**config.mk**
```make
export PLATFORM = ihp-sg13g2
export DESIGN_NAME = cic_comp_fir
export DESIGN_NICKNAME = d
export VERILOG_FILES = /design/src/rtl/cic_comp_fir.sv
export SDC_FILE = /design/constraint.sdc
export NUM_CORES = 2
export LEC_CHECK = 0
export BUFFER_PORTS_ARGS = -buffer_cell sg13g2_buf_2
export CAP_MARGIN = 20
export CORE_ASPECT_RATIO = 1.5
export CORE_MARGIN = 25
export CORE_UTILIZATION = 38
export CTS_BUF_LIST = sg13g2_buf_2 sg13g2_buf_4 sg13g2_buf_8
export DETAILED_ROUTE_END_ITERATION = 12
export PLACE_DENSITY = 0.66
export SLEW_MARGIN = 20
export SYNTH_ARGS = -nofsm -noshare
export SYNTH_HDL_FRONTEND = slang
export SYNTH_SLANG_ARGS = --single-unit
```
**constraint.sdc**
```tcl
create_clock -name clk -period 5.9 [get_ports clk]
set_input_delay 1.18 -clock clk [delete_from_list [all_inputs] [get_ports clk]]
set_output_delay 1.18 -clock clk [all_outputs]
set_load 0.01 [all_outputs]
```
**src/rtl/cic_comp_fir.sv**
```systemverilog
// cic_comp_fir: symmetric odd-length CIC droop-compensation FIR.
// One shared pre-add/MAC walks the NU unique coefficients per input sample,
// then a round/saturate step produces the output. Coefficients are writable
// while idle and come out of reset as a pure delay (centre tap = 1.0).
module cic_comp_fir #(
    parameter int DATA_WIDTH = 16,
    parameter int COEF_WIDTH = 16,
    parameter int COEF_FRAC  = 14,
    parameter int TAPS       = 15,
    localparam int NU        = (TAPS + 1) / 2,
    localparam int AW        = $clog2(NU)
) (
    input  logic                  clk,
    input  logic                  rst,
    input  logic [DATA_WIDTH-1:0] x_in,
    input  logic                  x_valid,
    input  logic                  coef_we,
    input  logic [AW-1:0]         coef_addr,
    input  logic [COEF_WIDTH-1:0] coef_data,
    output logic [DATA_WIDTH-1:0] y_out,
    output logic                  y_valid,
    output logic                  busy,
    output logic                  overrun
);

    localparam int PW   = DATA_WIDTH + 1;           // pre-add width
    localparam int PRW  = PW + COEF_WIDTH;          // product width
    localparam int ACCW = PRW + $clog2(NU);         // accumulator width
    localparam int DIW  = $clog2(TAPS);             // delay-line index width

    localparam logic [AW-1:0]           LASTC = AW'(NU - 1);
    localparam logic signed [ACCW-1:0]  HALF  = ACCW'(2 ** (COEF_FRAC - 1));
    localparam logic signed [ACCW-1:0]  SMAX  = ACCW'((2 ** (DATA_WIDTH - 1)) - 1);
    localparam logic signed [ACCW-1:0]  SMIN  = ~SMAX;
    localparam logic [DATA_WIDTH-1:0]   YMAX  = {1'b0, {(DATA_WIDTH-1){1'b1}}};
    localparam logic [DATA_WIDTH-1:0]   YMIN  = {1'b1, {(DATA_WIDTH-1){1'b0}}};
    localparam logic [COEF_WIDTH-1:0]   ONE   = COEF_WIDTH'(2 ** COEF_FRAC);

    typedef enum logic [1:0] {IDLE, MAC, ROUND} state_t;

    state_t                        state_q;
    logic [AW-1:0]                 cnt_q;
    logic signed [ACCW-1:0]        acc_q;
    logic signed [DATA_WIDTH-1:0]  d_q    [TAPS];
    logic signed [COEF_WIDTH-1:0]  coef_q [NU];
    logic [DATA_WIDTH-1:0]         y_q;
    logic                          y_valid_q;
    logic                          overrun_q;

    logic [DIW-1:0]                near_idx;
    logic [DIW-1:0]                far_idx;
    logic signed [PW-1:0]          pre;
    logic signed [PRW-1:0]         prod;
    logic signed [ACCW-1:0]        acc_d;
    logic signed [ACCW-1:0]        rnd;
    logic signed [ACCW-1:0]        shifted;
    logic [DATA_WIDTH-1:0]         y_d;

    // Pre-add the mirrored tap pair for the current coefficient; centre tap stands alone.
    always_comb begin
        near_idx = DIW'(cnt_q);
        far_idx  = DIW'(TAPS - 1) - DIW'(cnt_q);
        pre      = PW'(d_q[near_idx]);
        if (cnt_q != LASTC)
            pre = PW'(d_q[near_idx]) + PW'(d_q[far_idx]);
        prod  = PRW'(pre) * PRW'(coef_q[cnt_q]);
        acc_d = acc_q + ACCW'(prod);
    end

    // Round half-up, drop the fraction bits, then clamp to the output range.
    always_comb begin
        rnd     = acc_q + HALF;
        shifted = rnd >>> COEF_FRAC;
        if (shifted > SMAX)
            y_d = YMAX;
        else if (shifted < SMIN)
            y_d = YMIN;
        else
            y_d = shifted[DATA_WIDTH-1:0];
    end

    // Control FSM plus delay line, coefficient store and registered outputs.
    always_ff @(posedge clk) begin
        if (rst) begin
            state_q   <= IDLE;
            cnt_q     <= '0;
            acc_q     <= '0;
            y_q       <= '0;
            y_valid_q <= 1'b0;
            overrun_q <= 1'b0;
            for (int i = 0; i < TAPS; i++) d_q[i] <= '0;
            for (int i = 0; i < NU; i++)
                coef_q[i] <= (i == NU - 1) ? ONE : '0;
        end else begin
            y_valid_q <= 1'b0;
            // A sample arriving mid-computation is lost; flag it permanently.
            if (x_valid && state_q != IDLE) overrun_q <= 1'b1;
            case (state_q)
                IDLE: begin
                    if (coef_we && int'(coef_addr) < NU)
                        coef_q[coef_addr] <= coef_data;
                    if (x_valid) begin
                        d_q[0] <= x_in;
                        for (int i = 1; i < TAPS; i++) d_q[i] <= d_q[i-1];
                        acc_q   <= '0;
                        cnt_q   <= '0;
                        state_q <= MAC;
                    end
                end
                MAC: begin
                    acc_q <= acc_d;
                    if (cnt_q == LASTC)
                        state_q <= ROUND;
                    else
                        cnt_q <= cnt_q + 1'b1;
                end
                ROUND: begin
                    y_q       <= y_d;
                    y_valid_q <= 1'b1;
                    state_q   <= IDLE;
                end
                default: state_q <= IDLE;
            endcase
        end
    end

    assign y_out   = y_q;
    assign y_valid = y_valid_q;
    assign overrun = overrun_q;
    assign busy    = (state_q != IDLE);

endmodule
```
**ihp-sg13g2_excerpts/config.mk**
```make
# Excerpt of ihp-sg13g2/config.mk
# The design's config.mk overrides what is set with ?=.
export DONT_USE_CELLS += \
sg13g2_lgcp_1 \
sg13g2_sighold \
sg13g2_slgcp_1 \
sg13g2_dfrbp_2
export MIN_ROUTING_LAYER    ?= Metal2
export MAX_ROUTING_LAYER    ?= Metal5
```
**ihp-sg13g2_excerpts/tech.lef**
```lef
# Excerpt of ihp-sg13g2/lef/sg13g2_tech.lef
LAYER Metal1
  TYPE ROUTING ;
  DIRECTION HORIZONTAL ;
  PITCH 0.42 ;
  WIDTH 0.16 ;
END Metal1
LAYER Metal2
  TYPE ROUTING ;
  DIRECTION VERTICAL ;
  PITCH 0.48 ;
  WIDTH 0.20 ;
END Metal2
LAYER Metal3
  TYPE ROUTING ;
  DIRECTION HORIZONTAL ;
  PITCH 0.42 ;
  WIDTH 0.20 ;
END Metal3
LAYER Metal4
  TYPE ROUTING ;
  DIRECTION VERTICAL ;
  PITCH 0.48 ;
  WIDTH 0.20 ;
END Metal4
LAYER Metal5
  TYPE ROUTING ;
  DIRECTION HORIZONTAL ;
  PITCH 0.42 ;
  WIDTH 0.20 ;
END Metal5
# Excerpt of ihp-sg13g2/lef/sg13g2_stdcell.lef
SITE CoreSite
  CLASS CORE ;
  SIZE 0.48 BY 3.78 ;
END CoreSite
```
**ihp-sg13g2_excerpts/setRC.tcl**
```tcl
# Excerpt of ihp-sg13g2/setRC.tcl
# Resistance in kohm and capacitance in pF, per um of wire. Final timing uses extracted values instead.
set_layer_rc -layer Metal2 -resistance 2.53519E-03 -capacitance 1.69121E-04
set_layer_rc -layer Metal3 -resistance 1.54329E-03 -capacitance 1.82832E-04
set_layer_rc -layer Metal4 -resistance 6.31424E-04 -capacitance 1.66454E-04
set_layer_rc -layer Metal5 -resistance 6.84051E-04 -capacitance 8.57431E-05
set_wire_rc -signal -resistance 2.07259E-03 -capacitance 1.73072E-04
set_wire_rc -clock -resistance 2.48603E-03 -capacitance 1.44812E-04
```
**ihp-sg13g2_excerpts/cells.lib**
```liberty
/* An excerpt, not the whole library; the values are those that the flow read. It holds, for a
   selection of cell families, the type with the most instances after synthesis. It also covers part
   of the worst setup path after layout. Delay tables are given for some arcs of that path, cut to
   the rows and columns near its slews and loads. The other tables are samples, cut to their first
   index points. Everything else is left out. */
/* ihp-sg13g2/lib/sg13g2_stdcell_typ_1p20V_25C.lib */
library (sg13g2_stdcell_typ_1p20V_25C) {
  delay_model : table_lookup;
  capacitive_load_unit (1,pf);
  leakage_power_unit : "1pW";
  time_unit : "1ns";
  voltage_unit : "1V";
  input_threshold_pct_fall : 50;
  input_threshold_pct_rise : 50;
  nom_temperature : 25;
  nom_voltage : 1.2;
  output_threshold_pct_fall : 50;
  output_threshold_pct_rise : 50;
  slew_lower_threshold_pct_fall : 20;
  slew_lower_threshold_pct_rise : 20;
  slew_upper_threshold_pct_fall : 80;
  slew_upper_threshold_pct_rise : 80;
  operating_conditions (sg13g2_stdcell_typ_1p20V_25C) {
    process : 1;
    temperature : 25;
    voltage : 1.2;
  }
  power_lut_template (POWER_7x7ds1) {
    variable_1 : input_transition_time;
    variable_2 : total_output_net_capacitance;
  }
  lu_table_template (TIMING_DELAY_7x7ds1) {
    variable_1 : input_net_transition;
    variable_2 : total_output_net_capacitance;
  }
  cell (sg13g2_a21oi_2) {
    area : 14.5152;
    pin (Y) {
      direction : "output";
      function : "!((A1*A2)+B1)";
      timing () {
        related_pin : "A2";
        timing_sense : negative_unate;
        timing_type : combinational;
        cell_fall (TIMING_DELAY_7x7ds1) {
          index_1 ("0.0186, 0.0966");
          index_2 ("0.001, 0.0468");
          values ( \
            "0.0407251, 0.137925", \
            "0.0687005, 0.175312" \
          );
        }
      }
    }
    pin (A1) {
      direction : "input";
      capacitance : 0.00581304;
    }
    pin (A2) {
      direction : "input";
      capacitance : 0.00608028;
    }
    pin (B1) {
      direction : "input";
      capacitance : 0.00564011;
    }
  }
  cell (sg13g2_buf_2) {
    area : 9.072;
    pin (X) {
      direction : "output";
      function : "A";
      timing () {
        related_pin : "A";
        timing_sense : positive_unate;
        timing_type : combinational;
        cell_rise (TIMING_DELAY_7x7ds1) {
          index_1 ("0.0966, 0.174");
          index_2 ("0.001, 0.0468, 0.078");
          values ( \
            "0.0935084, 0.164723, 0.20844", \
            "0.117733, 0.190429, 0.234213" \
          );
        }
      }
    }
    pin (A) {
      direction : "input";
      capacitance : 0.00261926;
    }
  }
  cell (sg13g2_dfrbpq_2) {
    area : 50.8032;
    pin (Q) {
      direction : "output";
      function : "IQ";
      timing () {
        related_pin : "CLK";
        timing_sense : non_unate;
        timing_type : rising_edge;
        cell_fall (TIMING_DELAY_7x7ds1) {
          index_1 ("0.0186, 0.0966, 0.174");
          index_2 ("0.001, 0.0468");
          values ( \
            "0.166796, 0.229169", \
            "0.204373, 0.266674", \
            "0.229688, 0.291984" \
          );
        }
      }
    }
    pin (CLK) {
      direction : "input";
      capacitance : 0.00277906;
    }
    pin (D) {
      direction : "input";
      capacitance : 0.00142328;
    }
    pin (RESET_B) {
      direction : "input";
      capacitance : 0.00513072;
    }
    ff (IQ,IQN) {
      clear : "RESET_B'";
      clocked_on : "CLK";
      next_state : "D";
    }
  }
  cell (sg13g2_mux4_1) {
    area : 38.1024;
    pin (X) {
      direction : "output";
      function : "(A0*(!S0*!S1))+(A1*(S0*!S1))+(A2*(!S0*S1))+(A3*(S0*S1))";
      timing () {
        related_pin : "A1";
        timing_sense : positive_unate;
        timing_type : combinational;
        cell_rise (TIMING_DELAY_7x7ds1) {
          index_1 ("0.0186, 0.0966");
          index_2 ("0.0234, 0.039");
          values ( \
            "0.212433, 0.257277", \
            "0.248164, 0.293081" \
          );
        }
      }
    }
    pin (A0) {
      direction : "input";
      capacitance : 0.0027824;
    }
    pin (A1) {
      direction : "input";
      capacitance : 0.00275974;
    }
    pin (A2) {
      direction : "input";
      capacitance : 0.00278105;
    }
    pin (A3) {
      direction : "input";
      capacitance : 0.00284281;
    }
    pin (S0) {
      direction : "input";
      capacitance : 0.00824878;
    }
    pin (S1) {
      direction : "input";
      capacitance : 0.00501805;
    }
  }
  cell (sg13g2_nand2_1) {
    area : 7.2576;
    cell_leakage_power : 81.2456;
    pin (Y) {
      direction : "output";
      function : "!(A*B)";
      internal_power () {
        related_pin : "B";
        rise_power (POWER_7x7ds1) {
          index_1 ("0.0186, 0.0966");
          index_2 ("0.001, 0.0234, 0.039");
          values ( \
            "0.00191815, 0.00206323, 0.00203896", \
            "0.00176814, 0.00192937, 0.00193448" \
          );
        }
      }
    }
    pin (A) {
      direction : "input";
      capacitance : 0.00288593;
    }
    pin (B) {
      direction : "input";
      capacitance : 0.00297812;
    }
  }
  cell (sg13g2_nor2_1) {
    area : 7.2576;
    cell_leakage_power : 82.9235;
    pin (Y) {
      direction : "output";
      function : "!(A+B)";
    }
    pin (A) {
      direction : "input";
      capacitance : 0.00304068;
    }
    pin (B) {
      direction : "input";
      capacitance : 0.00291906;
    }
  }
  cell (sg13g2_xnor2_1) {
    area : 14.5152;
    cell_leakage_power : 194.767;
    pin (Y) {
      direction : "output";
      function : "!(A^B)";
      internal_power () {
        related_pin : "B";
        rise_power (POWER_7x7ds1) {
          index_1 ("0.0186, 0.0966, 0.174");
          index_2 ("0.001, 0.0234, 0.039");
          values ( \
            "0.00795466, 0.0079216, 0.00774113", \
            "0.00761747, 0.00777512, 0.00773681", \
            "0.00762305, 0.00778906, 0.00773407" \
          );
        }
      }
    }
    pin (A) {
      direction : "input";
      capacitance : 0.00562179;
    }
    pin (B) {
      direction : "input";
      capacitance : 0.00508831;
    }
  }
}
```
# The excerpt's cells in the synthesized netlist

Cells by type:

| library cell     | count | area of all instances (µm²) |
|---|---|---|
| nand2_1          | 606   | 4398.1 |
| xnor2_1          | 490   | 7112.4 |
| nor2_1           | 469   | 3403.8 |
| buf_2            | 99    | 898.1 |
| mux4_1           | 95    | 3619.7 |
| a21oi_2          | 25    | 362.9 |
| other types (37) | 3698  | 53822.7 |
| all cells        | 5482  | 73617.8 |

# Cell delays on the worst setup path of the routed design

Extracted parasitics: loads include the wires, and delays are computed at the effective capacitance, not at the whole load.

Path kind: flip-flop to flip-flop
Launch clock arrival: 0.3436 ns

Arcs:

| library cell   | timing arc | edge in and out | wire delay to the input (ns) | input transition (ns) | output load (pF) | cell delay (ns) |
|---|---|---|---|---|---|---|
| dfrbpq_2       | CLK to Q   | rise to fall    | 0.0000                       | 0.0334                | 0.0100           | 0.1861 |
| buf_8          | A to X     | fall to fall    | 0.0001                       | 0.0291                | 0.0649           | 0.0897 |
| buf_2          | A to X     | fall to fall    | 0.0006                       | 0.0389                | 0.0119           | 0.0852 |
| mux2_1         | S to X     | fall to rise    | 0.0001                       | 0.0310                | 0.0107           | 0.1509 |
| mux4_1         | A1 to X    | rise to rise    | 0.0002                       | 0.0590                | 0.0293           | 0.2476 |
| nor2_1         | A to Y     | rise to fall    | 0.0006                       | 0.1326                | 0.0038           | 0.0687 |
| o21ai_1        | A1 to Y    | fall to rise    | 0.0000                       | 0.0434                | 0.0090           | 0.1323 |
| buf_2          | A to X     | rise to rise    | 0.0001                       | 0.1224                | 0.0256           | 0.1400 |
| buf_1          | A to X     | rise to rise    | 0.0005                       | 0.0641                | 0.0064           | 0.0850 |
| a21oi_2        | A2 to Y    | rise to fall    | 0.0000                       | 0.0364                | 0.0110           | 0.0687 |
| buf_2          | A to X     | fall to fall    | 0.0002                       | 0.0583                | 0.0212           | 0.1068 |
| o21ai_1        | A2 to Y    | fall to rise    | 0.0002                       | 0.0450                | 0.0067           | 0.1093 |
| (+49 left out) | n/a        | n/a             | n/a                          | n/a                   | n/a              | n/a |
| buf_1          | A to X     | rise to rise    | 0.0000                       | 0.0282                | 0.0130           | 0.0889 |
| buf_1          | A to X     | rise to rise    | 0.0002                       | 0.0611                | 0.0096           | 0.0930 |
| buf_1          | A to X     | rise to rise    | 0.0002                       | 0.0484                | 0.0082           | 0.0835 |
| buf_1          | A to X     | rise to rise    | 0.0001                       | 0.0427                | 0.0050           | 0.0716 |
| buf_1          | A to X     | rise to rise    | 0.0000                       | 0.0303                | 0.0090           | 0.0782 |
| buf_1          | A to X     | rise to rise    | 0.0002                       | 0.0456                | 0.0042           | 0.0706 |
| buf_1          | A to X     | rise to rise    | 0.0000                       | 0.0276                | 0.0032           | 0.0601 |
| buf_1          | A to X     | rise to rise    | 0.0000                       | 0.0235                | 0.0074           | 0.0704 |
| nor2b_1        | A to Y     | rise to fall    | 0.0001                       | 0.0389                | 0.0062           | 0.0410 |
| xnor2_1        | B to Y     | fall to fall    | 0.0001                       | 0.0324                | 0.0067           | 0.1011 |
| a22oi_1        | B1 to Y    | fall to rise    | 0.0001                       | 0.0597                | 0.0057           | 0.1013 |
| nor2_1         | A to Y     | rise to fall    | 0.0000                       | 0.0960                | 0.0026           | 0.0565 |

Data arrival time: 7.2148 ns
Data required time: 6.1709 ns
Path slack: -1.0438 ns

==> results.json <==
{
  "final_cell_mix": "buf_1 (1700), nand2_1 (602), xnor2_1 (490)",
  "placeableCoreArea_um2": 192000,
  "critPathMaxFanout": 7,
  "seqPwrFrac": 0.636,
  "path_class": "flop to flop",
  "maxCapViolations": 0,
  "wl_mm": 174,
  "grt_overflow": 0,
  "syn-instance-count": 5482,
  "setup_viol": 11,
  "outcome": "finished with violations",
  "nets": 7413,
  "grt.total_usage": 0.0917,
  "fmax_ghz": 0.144,
  "synthXorXnorAreaFrac": 0.128,
  "rsz0062_at_grt": "true",
  "use_metal2": 0.250,
  "tritoncts": "built",
  "io_buffers": 57,
  "p_leak_nw": 6810,
  "placementRows": 142,
  "final.setup.tns_ps": -5100,
  "cp_common_cell": "buf_1",
  "worst_slew_pin_slew_ps": 820,
  "setup_slack_ps": -1040,
  "ir_worst_vdd_uv": 3090,
  "num_tap_cells": 0,
  "ant_nets": 0,
  "worst_skew_pair.late_latency_ps": 380,
  "layout-drive-gt1-share": 0.0747,
  "cts_max_path_buffers": 3,
  "max_stage_delay_ps": 250,
  "fillCellCount": 11900,
  "grt.busiest_layer": "Metal2",
  "drc": 0,
  "n_antenna_cell": 0,
  "place.gp.congestion": 0.533,
  "finalCritPeriodShare": 1.18,
  "routedWlPerCell_um": 23.6,
  "synth-seq-area-share": 0.286,
  "cts_buffers": 65,
  "hold_buffers": 0,
  "cts-root-buf": "buf_8",
  "end_kind": "flop",
  "hold_path.class": "flop to flop",
  "intPower_mw": 5.09,
  "slowest_stage": "mux4_1",
  "critPathRequiredTime_ps": 6170,
  "antenna_found_initial": 0,
  "synthSimpleGateAreaFrac": 0.216,
  "drt-initial-drc-count": 3015,
  "sw_frac_of_total": 0.189,
  "die_x_um": 409,
  "path_clk_slew_ps": 40,
  "grt_pass1_vias": 40300,
  "synthFlopType": "dfrbpq_1",
  "relSlewSlack": 0.673,
  "p_clk_frac": 0.254,
  "cts_sinks": 430,
  "initial_utilization": 0.383,
  "use_metal3": 0.120,
  "critical_path.top_delay_family": "buffers and inverters",
  "violations": "negative setup slack",
  "final_hold_viol_count": 0,
  "grt_pass1_wl_mm": 267,
  "cts-htree-levels": 3,
  "use_metal4": 0.0107,
  "synth-warning-count": 2,
  "dr.pass1.iters": 5,
  "final_area_um2": 89300,
  "drv_slew": 0,
  "powerDensity_nw_per_um2": 70.3,
  "power_mw": 6.28,
  "fin_skew_ps": 43.6,
  "drv_fanout": 0,
  "yosys-mux-area-fraction": 0.0785,
  "startpoint_type": "flop",
  "synth_compound_area_frac": 0.182,
  "arrival_ps": 7210,
  "fp.dieH_um": 589,
  "switchingPower_mw": 1.18,
  "synth_cell_type_count": 43,
  "holdWs_ps": 286,
  "syn_avg_cell_area_um2": 13.4,
  "ys_ff_latch": 430,
  "combPwrFrac": 0.110,
  "cp.buffers_inverters": 50,
  "place_area_um2": 86000,
  "synth_comb_area_leader": "simple AND/OR/NAND/NOR gates",
  "pin_count": 58,
  "final_common_cell": "buf_1",
  "fin_crit_ps": 6940,
  "vias_per_cell": 5.86,
  "place_ws_ps": -1140,
  "area_growth_pct": 21.3,
  "die_area_um2": 241000,
  "netlist_area_um2": 73600,
  "vias": 43200,
  "dp_hpwl_mm": 144,
  "grt_max_degree": 9
}
-- per-stage QoR --
step / std cells / util
finish: 7379 / 0.464
global route: 7379 / 0.464
CTS: 7290 / 0.459
detailed placement: 7164 / 0.447
global placement: 7164 / 0.447
floorplan: 5911 / -
-- cell families after synthesis --
logic type / Yosys count
AND/OR/NAND/NOR: 1876
flip-flops: 430
AO/OA/AOI/OAI: 1314
other: 1
buffers and inverters: 1000
XOR/XNOR: 647
multiplexers: 214
-- sequential cells by signal, summed over array words and instances (netlist names), named ones only --
name and count:
d_q 240, y_valid 1, coef_q 128, cnt_q 3, state_q 2, y_out 16
acc_q 36, overrun 1
-- cell type report --
type                    instances  area (µm²)  area share
tie cells                     430        3120      0.0349
repair buffers               2047       16800       0.188
clock buffers                  65        1530      0.0172
clock inverters                 7        61.7    0.000691
multi-input cells            4051       44800       0.502
inverters                     349        1900      0.0213
flip-flops and latches        430       21100       0.236
-- layer usage --
| layer | wire length, µm | vias up |
|---|---|---|
| Metal1 | - | 22300 |
| Metal2 | 94700 | 19200 |
| Metal3 | 62800 | 1811 |
| Metal4 | 16900 | 11 |
| Metal5 | 29 | - |
-- tightest hold or removal path: stages, from the launching register on --
cell,delay [ps]
dfrbpq_1,180
a21oi_1,40
nor2_1,30
-- synth_stat cells (7+ instances only) --
cell | n | area (µm²)
a221oi_1 | 73 | 1060
o21ai_1 | 454 | 4120
nand2b_1 | 90 | 816
nand4_1 | 44 | 479
a21oi_1 | 327 | 2970
mux4_1 | 95 | 3620
or3_1 | 25 | 318
and3_1 | 32 | 406
xor2_1 | 157 | 2280
mux2_1 | 117 | 2120
and2_1 | 76 | 689
a21o_1 | 107 | 1360
buf_4 | 67 | 973
a21oi_2 | 25 | 363
buf_16 | 8 | 363
or2_1 | 56 | 508
nor3_1 | 97 | 880
nor4_1 | 34 | 370
inv_1 | 347 | 1890
buf_8 | 26 | 613
dfrbpq_1 | 430 | 21100
or4_1 | 20 | 290
nand2_1 | 606 | 4400
buf_2 | 99 | 898
nor2_2 | 12 | 131
nor2b_1 | 128 | 1160
nand3b_1 | 18 | 229
xnor2_1 | 490 | 7110
and4_1 | 24 | 348
nor3_2 | 9 | 147
nand3_1 | 120 | 1090
nor4_2 | 7 | 152
buf_1 | 451 | 3270
a22oi_1 | 328 | 3560
nor2_1 | 469 | 3400
-- power by group through the flow --
stage	Clock (mW)	Sequential [mW]	Combinational, mW
CTS	1.61	4.00	0.676
global route	1.73	3.99	0.757
floorplan	0	4.03	0.464
global placement	0	4.04	0.653
finish	1.59	4.00	0.691
detailed placement	0	4.04	0.664
-- what timing repair did --
item                                    in CTS  in global routing
endpoints found under the setup margin      11                 12
hold endpoints to repair                     0                  0
setup buffers                               56                 91
pin swaps                                   99                114
gates resized for setup                     65                 54
-- worst paths after layout --
check,start,to,slack [ps],cells after the start
worst max-delay path,flop,acc_q[11],-1040,72
worst min-delay path,overrun,overrun,290,2
worst max register to register,flop,acc_q[11],-1040,72
worst min register to register,overrun,overrun,290,2
(Power assumes the default switching activity.)
